**config.mk**
```make
export PLATFORM = asap7
export DESIGN_NAME = quad_decoder
export DESIGN_NICKNAME = d
export VERILOG_FILES = /design/src/rtl/quad_pkg.sv /design/src/rtl/quad_chan.sv /design/src/rtl/quad_decoder.sv
export SDC_FILE = /design/constraint.sdc
export NUM_CORES = 1
export LEC_CHECK = 0
export ABC_AREA = 1
export BUFFER_PORTS_ARGS = -buffer_cell BUFx2_ASAP7_75t_R
export CAP_MARGIN = 20
export CORE_ASPECT_RATIO = 0.8
export CORE_MARGIN = 1.5
export CORE_UTILIZATION = 40
export CORNER = WC
export CTS_CLUSTER_SIZE = 24
export DETAILED_ROUTE_END_ITERATION = 12
export HOLD_SLACK_MARGIN = 12.0
export PLACE_DENSITY = 0.56
export SLEW_MARGIN = 20
export SYNTH_ARGS = -nofsm -noshare
export SYNTH_HDL_FRONTEND = slang
export SYNTH_HIERARCHICAL = 1
export SYNTH_MINIMUM_KEEP_SIZE = 0
export SYNTH_SLANG_ARGS = --single-unit
export TNS_END_PERCENT = 1
```
**constraint.sdc**
```tcl
# times in ps, capacitances in fF
create_clock -name clk -period 1480 [get_ports clk]
set_clock_uncertainty 10 [all_clocks]
set_input_delay 296 -clock clk [delete_from_list [all_inputs] [get_ports clk]]
set_output_delay 296 -clock clk [all_outputs]
set_load 0.5 [all_outputs]
```
**src/rtl/quad_pkg.sv**
```systemverilog
// Shared definitions for the quadrature decoder: resolution mode encodings
// and the Gray-code step lookup used by every channel.
package quad_pkg;

  // Decode resolution selected by the mode input; 2'b11 also decodes as x4.
  localparam logic [1:0] MODE_X1 = 2'b00;
  localparam logic [1:0] MODE_X2 = 2'b01;
  localparam logic [1:0] MODE_X4 = 2'b10;

  // Classification of one transition between two debounced {A,B} states.
  typedef enum logic [1:0] {
    STEP_NONE = 2'd0,
    STEP_CW   = 2'd1,
    STEP_CCW  = 2'd2,
    STEP_ERR  = 2'd3
  } step_e;

  // Step class for every {prev,curr} pair, two bits per entry, entry index
  // {prev[1:0],curr[1:0]}. Clockwise order is 00 -> 01 -> 11 -> 10 -> 00;
  // any pair where both bits differ is illegal.
  //   prev=00: 00 NONE, 01 CW,  10 CCW, 11 ERR
  //   prev=01: 00 CCW,  01 NONE,10 ERR, 11 CW
  //   prev=10: 00 CW,   01 ERR, 10 NONE,11 CCW
  //   prev=11: 00 ERR,  01 CCW, 10 CW,  11 NONE
  localparam logic [31:0] GRAY_STEP_LUT = 32'h1B8D_72E4;

  function automatic step_e grayStep(input logic [1:0] prevAb,
                                     input logic [1:0] currAb);
    logic [3:0] idx;
    idx = {prevAb, currAb};
    return step_e'(GRAY_STEP_LUT[{idx, 1'b0} +: 2]);
  endfunction

endpackage

```
**src/rtl/quad_chan.sv**
```systemverilog
// One quadrature channel: input synchronisers, per-pin debounce, Gray-step
// classification and the signed position counter with its step pulses.
module quad_chan
  import quad_pkg::*;
#(
  parameter int CNT_W      = 16,
  parameter int DB_SAMPLES = 2,
  parameter int WRAP       = 1
) (
  input  logic                    clk,
  input  logic                    rstn,
  input  logic                    sampleEn_i,
  input  logic                    keyA_i,
  input  logic                    keyB_i,
  input  logic [1:0]              mode_i,
  input  logic                    clr_i,
  output logic                    incPulse_o,
  output logic                    decPulse_o,
  output logic signed [CNT_W-1:0] pos_o,
  output logic                    err_o
);

  localparam logic [3:0] DB_LIMIT = 4'(DB_SAMPLES);
  localparam bit SATURATE = (WRAP == 0);
  localparam logic signed [CNT_W-1:0] POS_MAX = {1'b0, {(CNT_W-1){1'b1}}};
  localparam logic signed [CNT_W-1:0] POS_MIN = {1'b1, {(CNT_W-1){1'b0}}};
  localparam logic signed [CNT_W-1:0] POS_ONE = {{(CNT_W-1){1'b0}}, 1'b1};

  logic [1:0]              syncA_q, syncB_q;
  logic [1:0]              sampled;
  logic [1:0]              level_q, level_d;
  logic [1:0][3:0]         dbCnt_q, dbCnt_d;
  logic                    settled_q, settled_d;
  logic [1:0]              prevState_q;
  logic                    unref_q, unref_d;
  logic signed [CNT_W-1:0] pos_q, pos_d;
  logic                    err_q, err_d;
  logic                    inc_q, dec_q;

  step_e                   step;
  logic                    aChanged, aRose, modeAllows;
  logic                    stepCw, stepCcw, stepIllegal;

  // Two-flop synchronisers bring the asynchronous encoder pins into clk.
  always_ff @(posedge clk or negedge rstn) begin
    if (!rstn) begin
      syncA_q <= '0;
      syncB_q <= '0;
    end else begin
      syncA_q <= {syncA_q[0], keyA_i};
      syncB_q <= {syncB_q[0], keyB_i};
    end
  end

  // Bit 1 carries A and bit 0 carries B throughout the channel.
  assign sampled = {syncA_q[1], syncB_q[1]};

  // Debounce: a pin adopts a new level only after DB_SAMPLES consecutive
  // differing samples; "settled" records whether both pins now agree with
  // the sampled inputs, which is what marks a trustworthy reference state.
  always_comb begin
    level_d   = level_q;
    dbCnt_d   = dbCnt_q;
    settled_d = settled_q;
    if (sampleEn_i) begin
      for (int p = 0; p < 2; p++) begin
        if (sampled[p] != level_q[p]) begin
          if (dbCnt_q[p] + 4'd1 == DB_LIMIT) begin
            level_d[p] = sampled[p];
            dbCnt_d[p] = 4'd0;
          end else begin
            dbCnt_d[p] = dbCnt_q[p] + 4'd1;
          end
        end else begin
          dbCnt_d[p] = 4'd0;
        end
      end
      settled_d = (level_d == sampled);
    end
  end

  // Debounced levels, stability counters and the settled flag.
  always_ff @(posedge clk or negedge rstn) begin
    if (!rstn) begin
      level_q   <= '0;
      dbCnt_q   <= '0;
      settled_q <= 1'b0;
    end else begin
      level_q   <= level_d;
      dbCnt_q   <= dbCnt_d;
      settled_q <= settled_d;
    end
  end

  assign step        = grayStep(prevState_q, level_q);
  assign aChanged    = prevState_q[1] ^ level_q[1];
  assign aRose       = ~prevState_q[1] & level_q[1];

  // Resolution filter. In x1 the A rising edge of a clockwise rotation
  // occurs with B high (01 -> 11), so the Gray direction is used for the
  // sign rather than the raw B level, keeping x1 in step with x2/x4.
  always_comb begin
    modeAllows = 1'b1;
    case (mode_i)
      MODE_X1: modeAllows = aRose;
      MODE_X2: modeAllows = aChanged;
      MODE_X4: modeAllows = 1'b1;
      default: modeAllows = 1'b1;
    endcase
  end

  // Until the first settled state has been absorbed as the reference,
  // state changes neither count nor flag errors.
  assign stepCw      = ~unref_q & modeAllows & (step == STEP_CW);
  assign stepCcw     = ~unref_q & modeAllows & (step == STEP_CCW);
  assign stepIllegal = ~unref_q & (step == STEP_ERR);
  assign unref_d     = unref_q & ~settled_q;

  // Next position: wrap or saturate at the limits; clear wins over a step.
  always_comb begin
    pos_d = pos_q;
    if (stepCw) begin
      if (SATURATE && (pos_q == POS_MAX)) pos_d = pos_q;
      else                                pos_d = pos_q + POS_ONE;
    end else if (stepCcw) begin
      if (SATURATE && (pos_q == POS_MIN)) pos_d = pos_q;
      else                                pos_d = pos_q - POS_ONE;
    end
    if (clr_i) pos_d = '0;
  end

  assign err_d = clr_i ? 1'b0 : (err_q | stepIllegal);

  // Step tracking and registered outputs; pulses and position move together
  // one clk after the debounced state changes.
  always_ff @(posedge clk or negedge rstn) begin
    if (!rstn) begin
      prevState_q <= '0;
      unref_q     <= 1'b1;
      pos_q       <= '0;
      err_q       <= 1'b0;
      inc_q       <= 1'b0;
      dec_q       <= 1'b0;
    end else begin
      prevState_q <= level_q;
      unref_q     <= unref_d;
      pos_q       <= pos_d;
      err_q       <= err_d;
      inc_q       <= stepCw;
      dec_q       <= stepCcw;
    end
  end

  assign incPulse_o = inc_q;
  assign decPulse_o = dec_q;
  assign pos_o      = pos_q;
  assign err_o      = err_q;

endmodule

```
**src/rtl/quad_decoder.sv**
```systemverilog
// Multi-channel quadrature decoder: a shared sample-tick divider feeding
// N_CH independent channel decoders.
module quad_decoder
  import quad_pkg::*;
#(
  parameter int N_CH       = 2,
  parameter int CNT_W      = 16,
  parameter int SAMPLE_DIV = 3000,
  parameter int DB_SAMPLES = 2,
  parameter int WRAP       = 1
) (
  input  logic                  clk,
  input  logic                  rstn,
  input  logic [N_CH-1:0]       key_a,
  input  logic [N_CH-1:0]       key_b,
  input  logic [1:0]            mode,
  input  logic [N_CH-1:0]       clr,
  output logic [N_CH-1:0]       inc_pulse,
  output logic [N_CH-1:0]       dec_pulse,
  output logic [N_CH*CNT_W-1:0] pos,
  output logic [N_CH-1:0]       err
);

  localparam int TICK_W = (SAMPLE_DIV > 1) ? $clog2(SAMPLE_DIV) : 1;
  localparam logic [TICK_W-1:0] TICK_LAST = TICK_W'(SAMPLE_DIV - 1);
  localparam logic [TICK_W-1:0] TICK_ONE  = TICK_W'(1);

  logic [TICK_W-1:0] tickCnt_q;
  logic              sampleEn;

  // Shared divider counting 0..SAMPLE_DIV-1; the last count is the sample tick.
  always_ff @(posedge clk or negedge rstn) begin
    if (!rstn) begin
      tickCnt_q <= '0;
    end else if (tickCnt_q == TICK_LAST) begin
      tickCnt_q <= '0;
    end else begin
      tickCnt_q <= tickCnt_q + TICK_ONE;
    end
  end

  assign sampleEn = (tickCnt_q == TICK_LAST);

  for (genvar i = 0; i < N_CH; i++) begin : gChan
    quad_chan #(
      .CNT_W      (CNT_W),
      .DB_SAMPLES (DB_SAMPLES),
      .WRAP       (WRAP)
    ) uChan (
      .clk        (clk),
      .rstn       (rstn),
      .sampleEn_i (sampleEn),
      .keyA_i     (key_a[i]),
      .keyB_i     (key_b[i]),
      .mode_i     (mode),
      .clr_i      (clr[i]),
      .incPulse_o (inc_pulse[i]),
      .decPulse_o (dec_pulse[i]),
      .pos_o      (pos[i*CNT_W +: CNT_W]),
      .err_o      (err[i])
    );
  end

endmodule

```
==> results.ini, run 1 <==
[logic_synthesis]
yosys_most_used_dff=DFFASRHQNx1
seq_area_frac_synth_pct=33.22
netlist_area_um2=98.12
yosysWarningCount=34
yosys.area.top_type=DFFASRHQNx1
ys_top_cells_by_area=DFFASRHQNx1, OAI21x1, NAND2x1, NOR2x1, NAND3x1
synth_cell_types=36
ys_async_sr_fraction_pct=100.0
syn_inst=731
synth-seq-cells=86
syn_avg_cell_area_um2=0.1342
synth_top_area_share_pct=33.22

[floorplanning]
fp.dieH_um=17.01
die_w_um=20.51
start_util_pct=40.73
core_um2=240.9
fp-row-count=51
die_area_um2=348.9
boundaryPins=48

[critical_path]
timing.rr.start=gChan[1].uChan/level_q[1]
cp-startpoint=mode[0]
crit_arrival_ps=836
crit_required_ps=1533
crit_fanout=16
start_kind=input port
endpoint_kind=register
criticalPathCategory=in2reg

[final_layout]
drive_gt1_share_pct=23.08
final_common_cell=INVx1
finalNonFillerCells=960
regArea_um2=32.60
area_growth_pct=9.525
multi_input_area_um2=56.38
nFillCells=1325
most-common-layout-cells=INVx1, DFFASRHQNx1, TIEHIx1
n_antenna_cell=0
fin_area_um2=107.5
nets=865

[power_and_ir_drop]
p_leak_nw=1067
p_per_area_mw_per_mm2=2548
peakVddDrop_uv=700.9

[clock_tree]
cts_made_buffers=9
cts_resized=0
post_cts.repair.setup_buffers=0
holdBufCountCts=0
clk_latency_ps=99
path_clk_slew_ps=44
clock-sinks=86
cts-root-buf=BUFx4
htree_levels=3
cts_tree=built
clock_path_buffers=2

[sta]
finalSetupTns_ps=0
period_minus_slack_ps=782.3
timing.final.crit_share_pct=52.86
clock.fmax_mhz=1278
rsz0062_at_grt=no
report.final.slew_viol_count=0
finalHoldViolations=0
setup_viol=0
fin_ws_ps=697.7
relSlewSlack_pct=40.18
tightestPinTransition_ps=191.4

[drt]
drt-pass1-iter-count=4
drc_errors=0
drt_wl_total_mm=1.817
drt-initial-drc-count=100
ant_nets=0
wl_per_cell_um=1.893
avgViaCountPerCell=6.598
vias=6334

[placement]
dp_cells=942
placed_cell_area_um2=105.1
pre_cts_ws_ps=594.8
dp_hpwl_mm=1.390
io_buffers=47
gp_congestion=0.5580

[grt]
grt_use_m4_pct=1.604
grtUsagem2_pct=17.47
m3_usage_pct=11.48
grt_pass1_wl_mm=2.892
grt_usage_pct=6.534
busiest_layer=M2
grt_pass1_vias=5593
grt_remaining_overflow=0
grt_max_degree=61

[worst_hold_path]
worstHoldStart=gChan[1].uChan/syncB_q[0]
hold_class=reg2reg

[flow_run]
drv_cap=0

[status]
status=complete, no violations

==> kinds of logic after synthesis <==
family          synth area share (%)
simple gates                   29.72
compound gates                 20.68
buf+inv                        9.183
flops                          33.22
xor+xnor                       6.642
other cells                   0.1337
fa+ha+maj                     0.4160
==> power by group <==
group,internal (mW),switching (mW)
registers,0.0486,0.00986
logic,0.0775,0.102
clock network,0.0146,0.0205
total,0.141,0.132
==> worst max-delay path, stage by stage <==
cell,delay (ps)
BUFx2,33
INVx1,21
NOR3x1,23
OAI21x1,31
NOR2x2,54
NAND2x2,94
FAx1,74
AOI21x1,44
NAND2x1,30
NAND2x1,40
AOI21x1,27
XOR2x2,45
OAI22x1,20
==> worst paths after layout <==
path,end,slack (ps),cells past startpoint
min,gChan[1].uChan/syncB_q[1],53,1
min reg2reg,gChan[1].uChan/syncB_q[1],53,1
max in group asynchronous,gChan[0].uChan/unref_q,992,4
min in group asynchronous,gChan[1].uChan/dbCnt_q[5],189,1
max,gChan[1].uChan/pos_o[8],698,13
max reg2reg,gChan[1].uChan/pos_o[8],736,11
==> synth_stat cells, types with 5 or more instances <==
cell and number:
AND2x2 23, AND2x4 8, AND3x1 28, AO21x1 44, AO22x1 6, AOI21x1 24, BUFx12f 6, BUFx2 6
DFFASRHQNx1 86, INVx1 104, INVx2 12, NAND2x1 78, NAND2x2 18, NAND3x1 31, NOR2x1 58, NOR2x2 13
NOR3x1 5, OA21x2 10, OAI21x1 79, OAI22x1 10, OR3x1 8, XOR2x1 7, XOR2x2 31
==> registers in the layout (all words and copies together) (netlist names) <==
signal                   count
gChan.uChan/dbCnt_q         16
gChan.uChan/decPulse_o       2
gChan.uChan/err_o            2
gChan.uChan/incPulse_o       2
gChan.uChan/level_q          4
gChan.uChan/pos_o           32
gChan.uChan/prevState_q      4
gChan.uChan/settled_q        2
gChan.uChan/syncA_q          4
gChan.uChan/syncB_q          4
gChan.uChan/unref_q          2
tickCnt_q                   12
==> through the flow <==
step	total power, mW	hold slack, ps	util, %
2_1_floorplan	0.2147	57.23	-
3_3_place_gp	0.2406	57.59	43.62
3_5_place_dp	0.2403	57.64	43.62
4_1_cts	0.2757	54.34	44.37
5_1_grt	0.2871	55.04	44.61
6_report	0.2739	53.27	44.61
==> metal layers <==
layer | up-vias | wire length (µm) | share of wire (%)
M7 | - | 0 | 0
M3 | 231 | 810 | 45
M5 | 0 | 42 | 2.3
M2 | 3587 | 855 | 47
M4 | 42 | 109 | 6.0
M6 | 0 | 0 | 0
M1 | 2474 | - | -
==> cell type report <==
class / instances / share of cell area [%]
sequential: 86 / 30.34
clock inverter: 5 / 0.4477
tap: 102 / 2.768
multi-input combinational: 498 / 52.46
timing repair buffer: 50 / 3.826
clock buffer: 11 / 1.235
tie: 86 / 3.500
inverter: 122 / 5.427
(Power assumes the default switching activity.)
==> inputs of run 2 (changes only) <==
Clock period 1480 ps to 740 ps, I/O delays scaled along.
==> results.ini, run 2 (synthesized netlist as in run 1, its figures left out) <==
[placement]
io_buffers=47
dp_hpwl_mm=1.379
gp_congestion=0.5550
pre_cts_ws_ps=64.59

[final_layout]
largest_register_ffs=32
final_common_cell=INVx1
final_core_util_pct=44.64
regArea_um2=32.60
drive_gt1_share_pct=23.79
n_antenna_cell=0
area_growth_pct=9.614
most-common-layout-cells=INVx1, DFFASRHQNx1, TIEHIx1
nFillCells=1299
nets=873
multi_input_area_um2=56.38

[sta]
rsz0062_at_grt=no
finalHoldViolations=0
report.final.slew_viol_count=0
relSlewSlack_pct=39.68
finalSetupTns_ps=0
timing.final.crit_share_pct=90.78
fin_ws_ps=68.25
clock.fmax_mhz=1489
setup_viol=0
period_minus_slack_ps=671.7
tightestPinTransition_ps=193.0

[floorplanning]
die_w_um=20.51
core_um2=240.9
boundaryPins=48
fp.dieH_um=17.01
fp-row-count=51
start_util_pct=40.73
die_area_um2=348.9

[critical_path]
crit_arrival_ps=723
endpoint_kind=register
slowest_delay_ps=157
criticalPathCategory=reg2reg
path_cells=INVx8 -> NAND2x1 -> AO21x1 -> NAND2x2 -> INVx3 -> AND3x1 -> NOR2x1 -> NAND2x2 -> AND2x4 -> INVx1 -> AO21x1 -> OAI22x1
cp-startpoint=gChan[1].uChan/level_q[1]
worstSetupEndpoint=gChan[1].uChan/pos_o[7]
timing.rr.start=gChan[1].uChan/level_q[1]
timing.rr.end=gChan[1].uChan/pos_o[7]
rr_worst_depth=12
crit_fanout=14
cp_slowest_cell=DFFASRHQNx1
crit_required_ps=791
reg2reg_setup_slack_ps=68
start_kind=register

[clock_tree]
post_cts.repair.setup_buffers=0
path_clk_slew_ps=41
cts_made_buffers=9
clk_latency_ps=97
holdBufCountCts=0
cts_tree=built
clock_path_buffers=2
htree_levels=3
cts_resized=0
cts-root-buf=BUFx4
clock-sinks=86

[power_and_ir_drop]
peakVddDrop_uv=1447
p_leak_nw=1067
p_per_area_mw_per_mm2=5045

[status]
status=complete, no violations

[grt]
grt_pass1_vias=5803
grt_pass1_wl_mm=2.926
grt_usage_pct=6.541
grt_remaining_overflow=0
grt_max_degree=49

[drt]
wl_per_cell_um=1.850
drt_wl_total_mm=1.791
ant_nets=0
avgViaCountPerCell=6.603
drt-initial-drc-count=115
vias=6392
drt-pass1-iter-count=3
drc_errors=0

[worst_hold_path]
hold_class=in2reg
worstHoldStart=key_a[1]

[flow_run]
drv_cap=0

run 2: cell count changes in the layout (fill, tap and decap cells not counted):
cell     before  now
BUFx2        47   56
BUFx3         0    2
INVx4         2    4
INVx6         2    0
BUFx10        2    1
BUFx12f       1    0
BUFx16f       1    0
BUFx8         0    1
INVx3         5    4
run 2: power by group:
| group | switching [mW] | internal [mW] |
|---|---|---|
| logic | 0.203 | 0.155 |
| registers | 0.0192 | 0.0972 |
| clock network | 0.0388 | 0.0283 |
run 2: how the worst min path moves through the flow:
stage,endpoint,depth (start not counted)
finish,gChan[1].uChan/syncA_q[0],1
global route,gChan[0].uChan/syncA_q[0],1
CTS,gChan[1].uChan/syncA_q[0],1
detailed placement,gChan[0].uChan/syncA_q[1],1
global placement,gChan[0].uChan/syncA_q[1],1
floorplan,gChan[0].uChan/syncA_q[1],1
run 2: layout make-up:
cell class | instances | share of cell area, %
tie | 86 | 3.497
clock buffer | 12 | 1.274
sequential | 86 | 30.31
timing repair buffer | 58 | 3.985
tap | 102 | 2.765
multi-input combinational | 498 | 52.42
inverter | 122 | 5.422
clock inverter | 4 | 0.3253
run 2: metrics by stage:
stage / cell area (µm²) / std cells / hold WS (ps) / power (mW)
floorplan: 101.8 / 814 / 57.23 / 0.4283
detailed placement: 105.8 / 952 / 57.64 / 0.4785
finish: 107.6 / 968 / 36.42 / 0.5426
CTS: 107.6 / 968 / 29.98 / 0.5474
global placement: 105.8 / 952 / 57.84 / 0.4801
global route: 107.6 / 968 / 24.73 / 0.5707
run 2: critical path: cells and delay by family (launching register included):
family / cells / cell delay [ps]
AND/OR/NAND/NOR: 6 / 253
AO/OA/AOI/OAI: 3 / 102
flip-flops: 1 / 157
buffers and inverters: 3 / 106
run 2: metal layers:
metal / routed length, µm / vias up / part of all wire, % / track usage, %
M5: 48 / 0 / 2.7 / 1.602
M1: - / 2489 / - / -
M3: 801 / 206 / 45 / 11.71
M2: 840 / 3656 / 47 / 17.23
M4: 101 / 41 / 5.6 / 1.570
M7: 0 / - / 0 / 0
M6: 0 / 0 / 0 / 0
==> inputs of run 3 (changes only) <==
Settings changed: SYNTH_HIERARCHICAL 1 to default, SYNTH_MINIMUM_KEEP_SIZE 0 to default.
==> results.ini, run 3 <==
[logic_synthesis]
ys_top_cells_by_area=DFFASRHQNx1, OAI21x1, NAND2x1, XOR2x2, INVx1
ys_async_sr_fraction_pct=100.0
syn_inst=753
seq_area_frac_synth_pct=33.88
synth-seq-cells=86
netlist_area_um2=96.21
yosys.area_share.xor_xnor_pct=7.168
synth_comb_area_leader=simple AND/OR/NAND/NOR gates
synth_top_area_share_pct=33.88
syn_avg_cell_area_um2=0.1278
synth_compound_area_share_pct=21.73
yosys_most_used_dff=DFFASRHQNx1
yosysWarningCount=1
synth_common_cells=INVx1, NAND2x1, DFFASRHQNx1
synth_cell_types=36
yosys.area.top_type=DFFASRHQNx1
synthSimpleGateAreaFrac_pct=27.40
synth-adder-area-share_pct=0.4243
synth_most_common_cell=INVx1

[clock_tree]
path_clk_slew_ps=47
clk_latency_ps=98
cts_tree=built
cts_resized=0
cts_made_buffers=9
htree_levels=3
holdBufCountCts=0
clock_path_buffers=2
cts-root-buf=BUFx4
post_cts.repair.setup_buffers=0
clock-sinks=86

[placement]
dp_hpwl_mm=1.484
placed_cell_area_um2=104.6
pre_cts_ws_ps=52.38
io_buffers=47
gp_congestion=0.5575

[power_and_ir_drop]
p_leak_nw=1051
peakVddDrop_uv=1376
p_per_area_mw_per_mm2=4978

[status]
status=complete, no violations

[sta]
finalSetupTns_ps=0
tightestPinTransition_ps=202.4
period_minus_slack_ps=691.3
finalHoldViolations=0
clock.fmax_mhz=1447
rsz0062_at_grt=no
report.final.slew_viol_count=0
setup_viol=0
timing.final.crit_share_pct=93.42
relSlewSlack_pct=36.74
fin_ws_ps=48.72

[drt]
drt-pass1-iter-count=4
avgViaCountPerCell=6.603
drt-initial-drc-count=117
vias=6497
ant_nets=0
drt_wl_total_mm=1.861
drc_errors=0
wl_per_cell_um=1.891

[floorplanning]
start_util_pct=41.24
die_area_um2=343.1
boundaryPins=48
fp-row-count=50
die_w_um=20.34
core_um2=233.3
fp.dieH_um=16.87

[critical_path]
reg2reg_setup_slack_ps=49
crit_required_ps=799
crit_fanout=11
endpoint_kind=register
criticalPathCategory=reg2reg
crit_arrival_ps=751
start_kind=register

[grt]
grt_max_degree=49
grt_remaining_overflow=0
grt_pass1_wl_mm=3.010
grt_pass1_vias=6113
grt_usage_pct=6.711

[final_layout]
fin_area_um2=106.7
largest_register_ffs=32
most-common-layout-cells=INVx1, NAND2x1, DFFASRHQNx1, TIEHIx1, OAI21x1
area_growth_pct=10.91
drive_gt1_share_pct=21.15
nFillCells=1239
n_antenna_cell=0
nets=891
final_core_util_pct=45.74
final_common_cell=INVx1

[flow_run]
drv_cap=0

[worst_hold_path]
hold_class=in2reg

run 3: cell count changes after synthesis, sizes merged, moves of 4 or more:
cell / change
AND3: -6
AND4: +4
AO21: -6
AOI21: +14
BUF: +11
INV: +8
NAND2: +4
NAND3: -9
NOR2: -6
OR3: +7
run 3: power by group:
| part | leakage, nW | switching [mW] | internal, mW |
|---|---|---|---|
| logic | 848 | 0.199 | 0.150 |
| registers | 174 | 0.0174 | 0.0951 |
| clock network | 29.1 | 0.0433 | 0.0254 |
run 3: critical path: stages (launching register included):
cell and delay [ps]:
DFFASRHQNx1 157, AND2x2 66, NOR2x1 21, NOR2x1 25
NAND2x1 32, BUFx2 74, OAI21x1 35, NAND2x1 50
NOR2x1 39, NAND2x1 35, INVx1 16, AND2x2 31
AOI21x1 23, OAI21x1 21, OAI21x1 22
run 3: path summary, 6_finish.rpt:
path,start,end,depth (start not counted)
min,key_a[1],gChan[1].uChan.syncA_q[0],1
max reg2reg,gChan[1].uChan.level_q[1],gChan[1].uChan.pos_o[15],14
max in group asynchronous,rstn,gChan[1].uChan.pos_o[10],2
max,gChan[1].uChan.level_q[1],gChan[1].uChan.pos_o[15],14
min in group asynchronous,rstn,gChan[1].uChan.incPulse_o,1
min reg2reg,gChan[0].uChan.syncA_q[0],gChan[0].uChan.syncA_q[1],1
run 3: through the flow:
step | std cells | total power [mW] | hold WS [ps]
after CTS | 984 | 0.5357 | 27.36
after floorplan | 838 | 0.4158 | 57.23
after global routing | 984 | 0.5585 | 20.42
final | 984 | 0.5312 | 31.80
after global placement | 968 | 0.4635 | 58.27
after detailed placement | 968 | 0.4660 | 57.95
run 3: routing by layer:
metal | vias up | routed length (µm) | global-route usage [%]
M5 | 0 | 35 | 1.222
M1 | 2560 | - | -
M4 | 41 | 108 | 1.535
M3 | 227 | 898 | 13.34
M2 | 3669 | 819 | 16.46
M7 | - | 0 | 0
M6 | 0 | 0 | 0
run 3: layout make-up:
class / count / area, µm² / share of cell area (%)
multi-input combinational: 503 / 54.57 / 51.14
sequential: 86 / 32.60 / 30.55
timing repair buffer: 63 / 4.724 / 4.427
tap: 100 / 2.916 / 2.733
tie: 86 / 3.762 / 3.525
clock buffer: 10 / 1.094 / 1.025
inverter: 130 / 5.978 / 5.602
clock inverter: 6 / 1.064 / 0.9974
run 3: cell families after synthesis:
| logic type | after synthesis |
|---|---|
| compound gates | 187 |
| xor+xnor | 43 |
| fa+ha+maj | 2 |
| buf+inv | 163 |
| flops | 86 |
| other cells | 1 |
| simple gates | 271 |
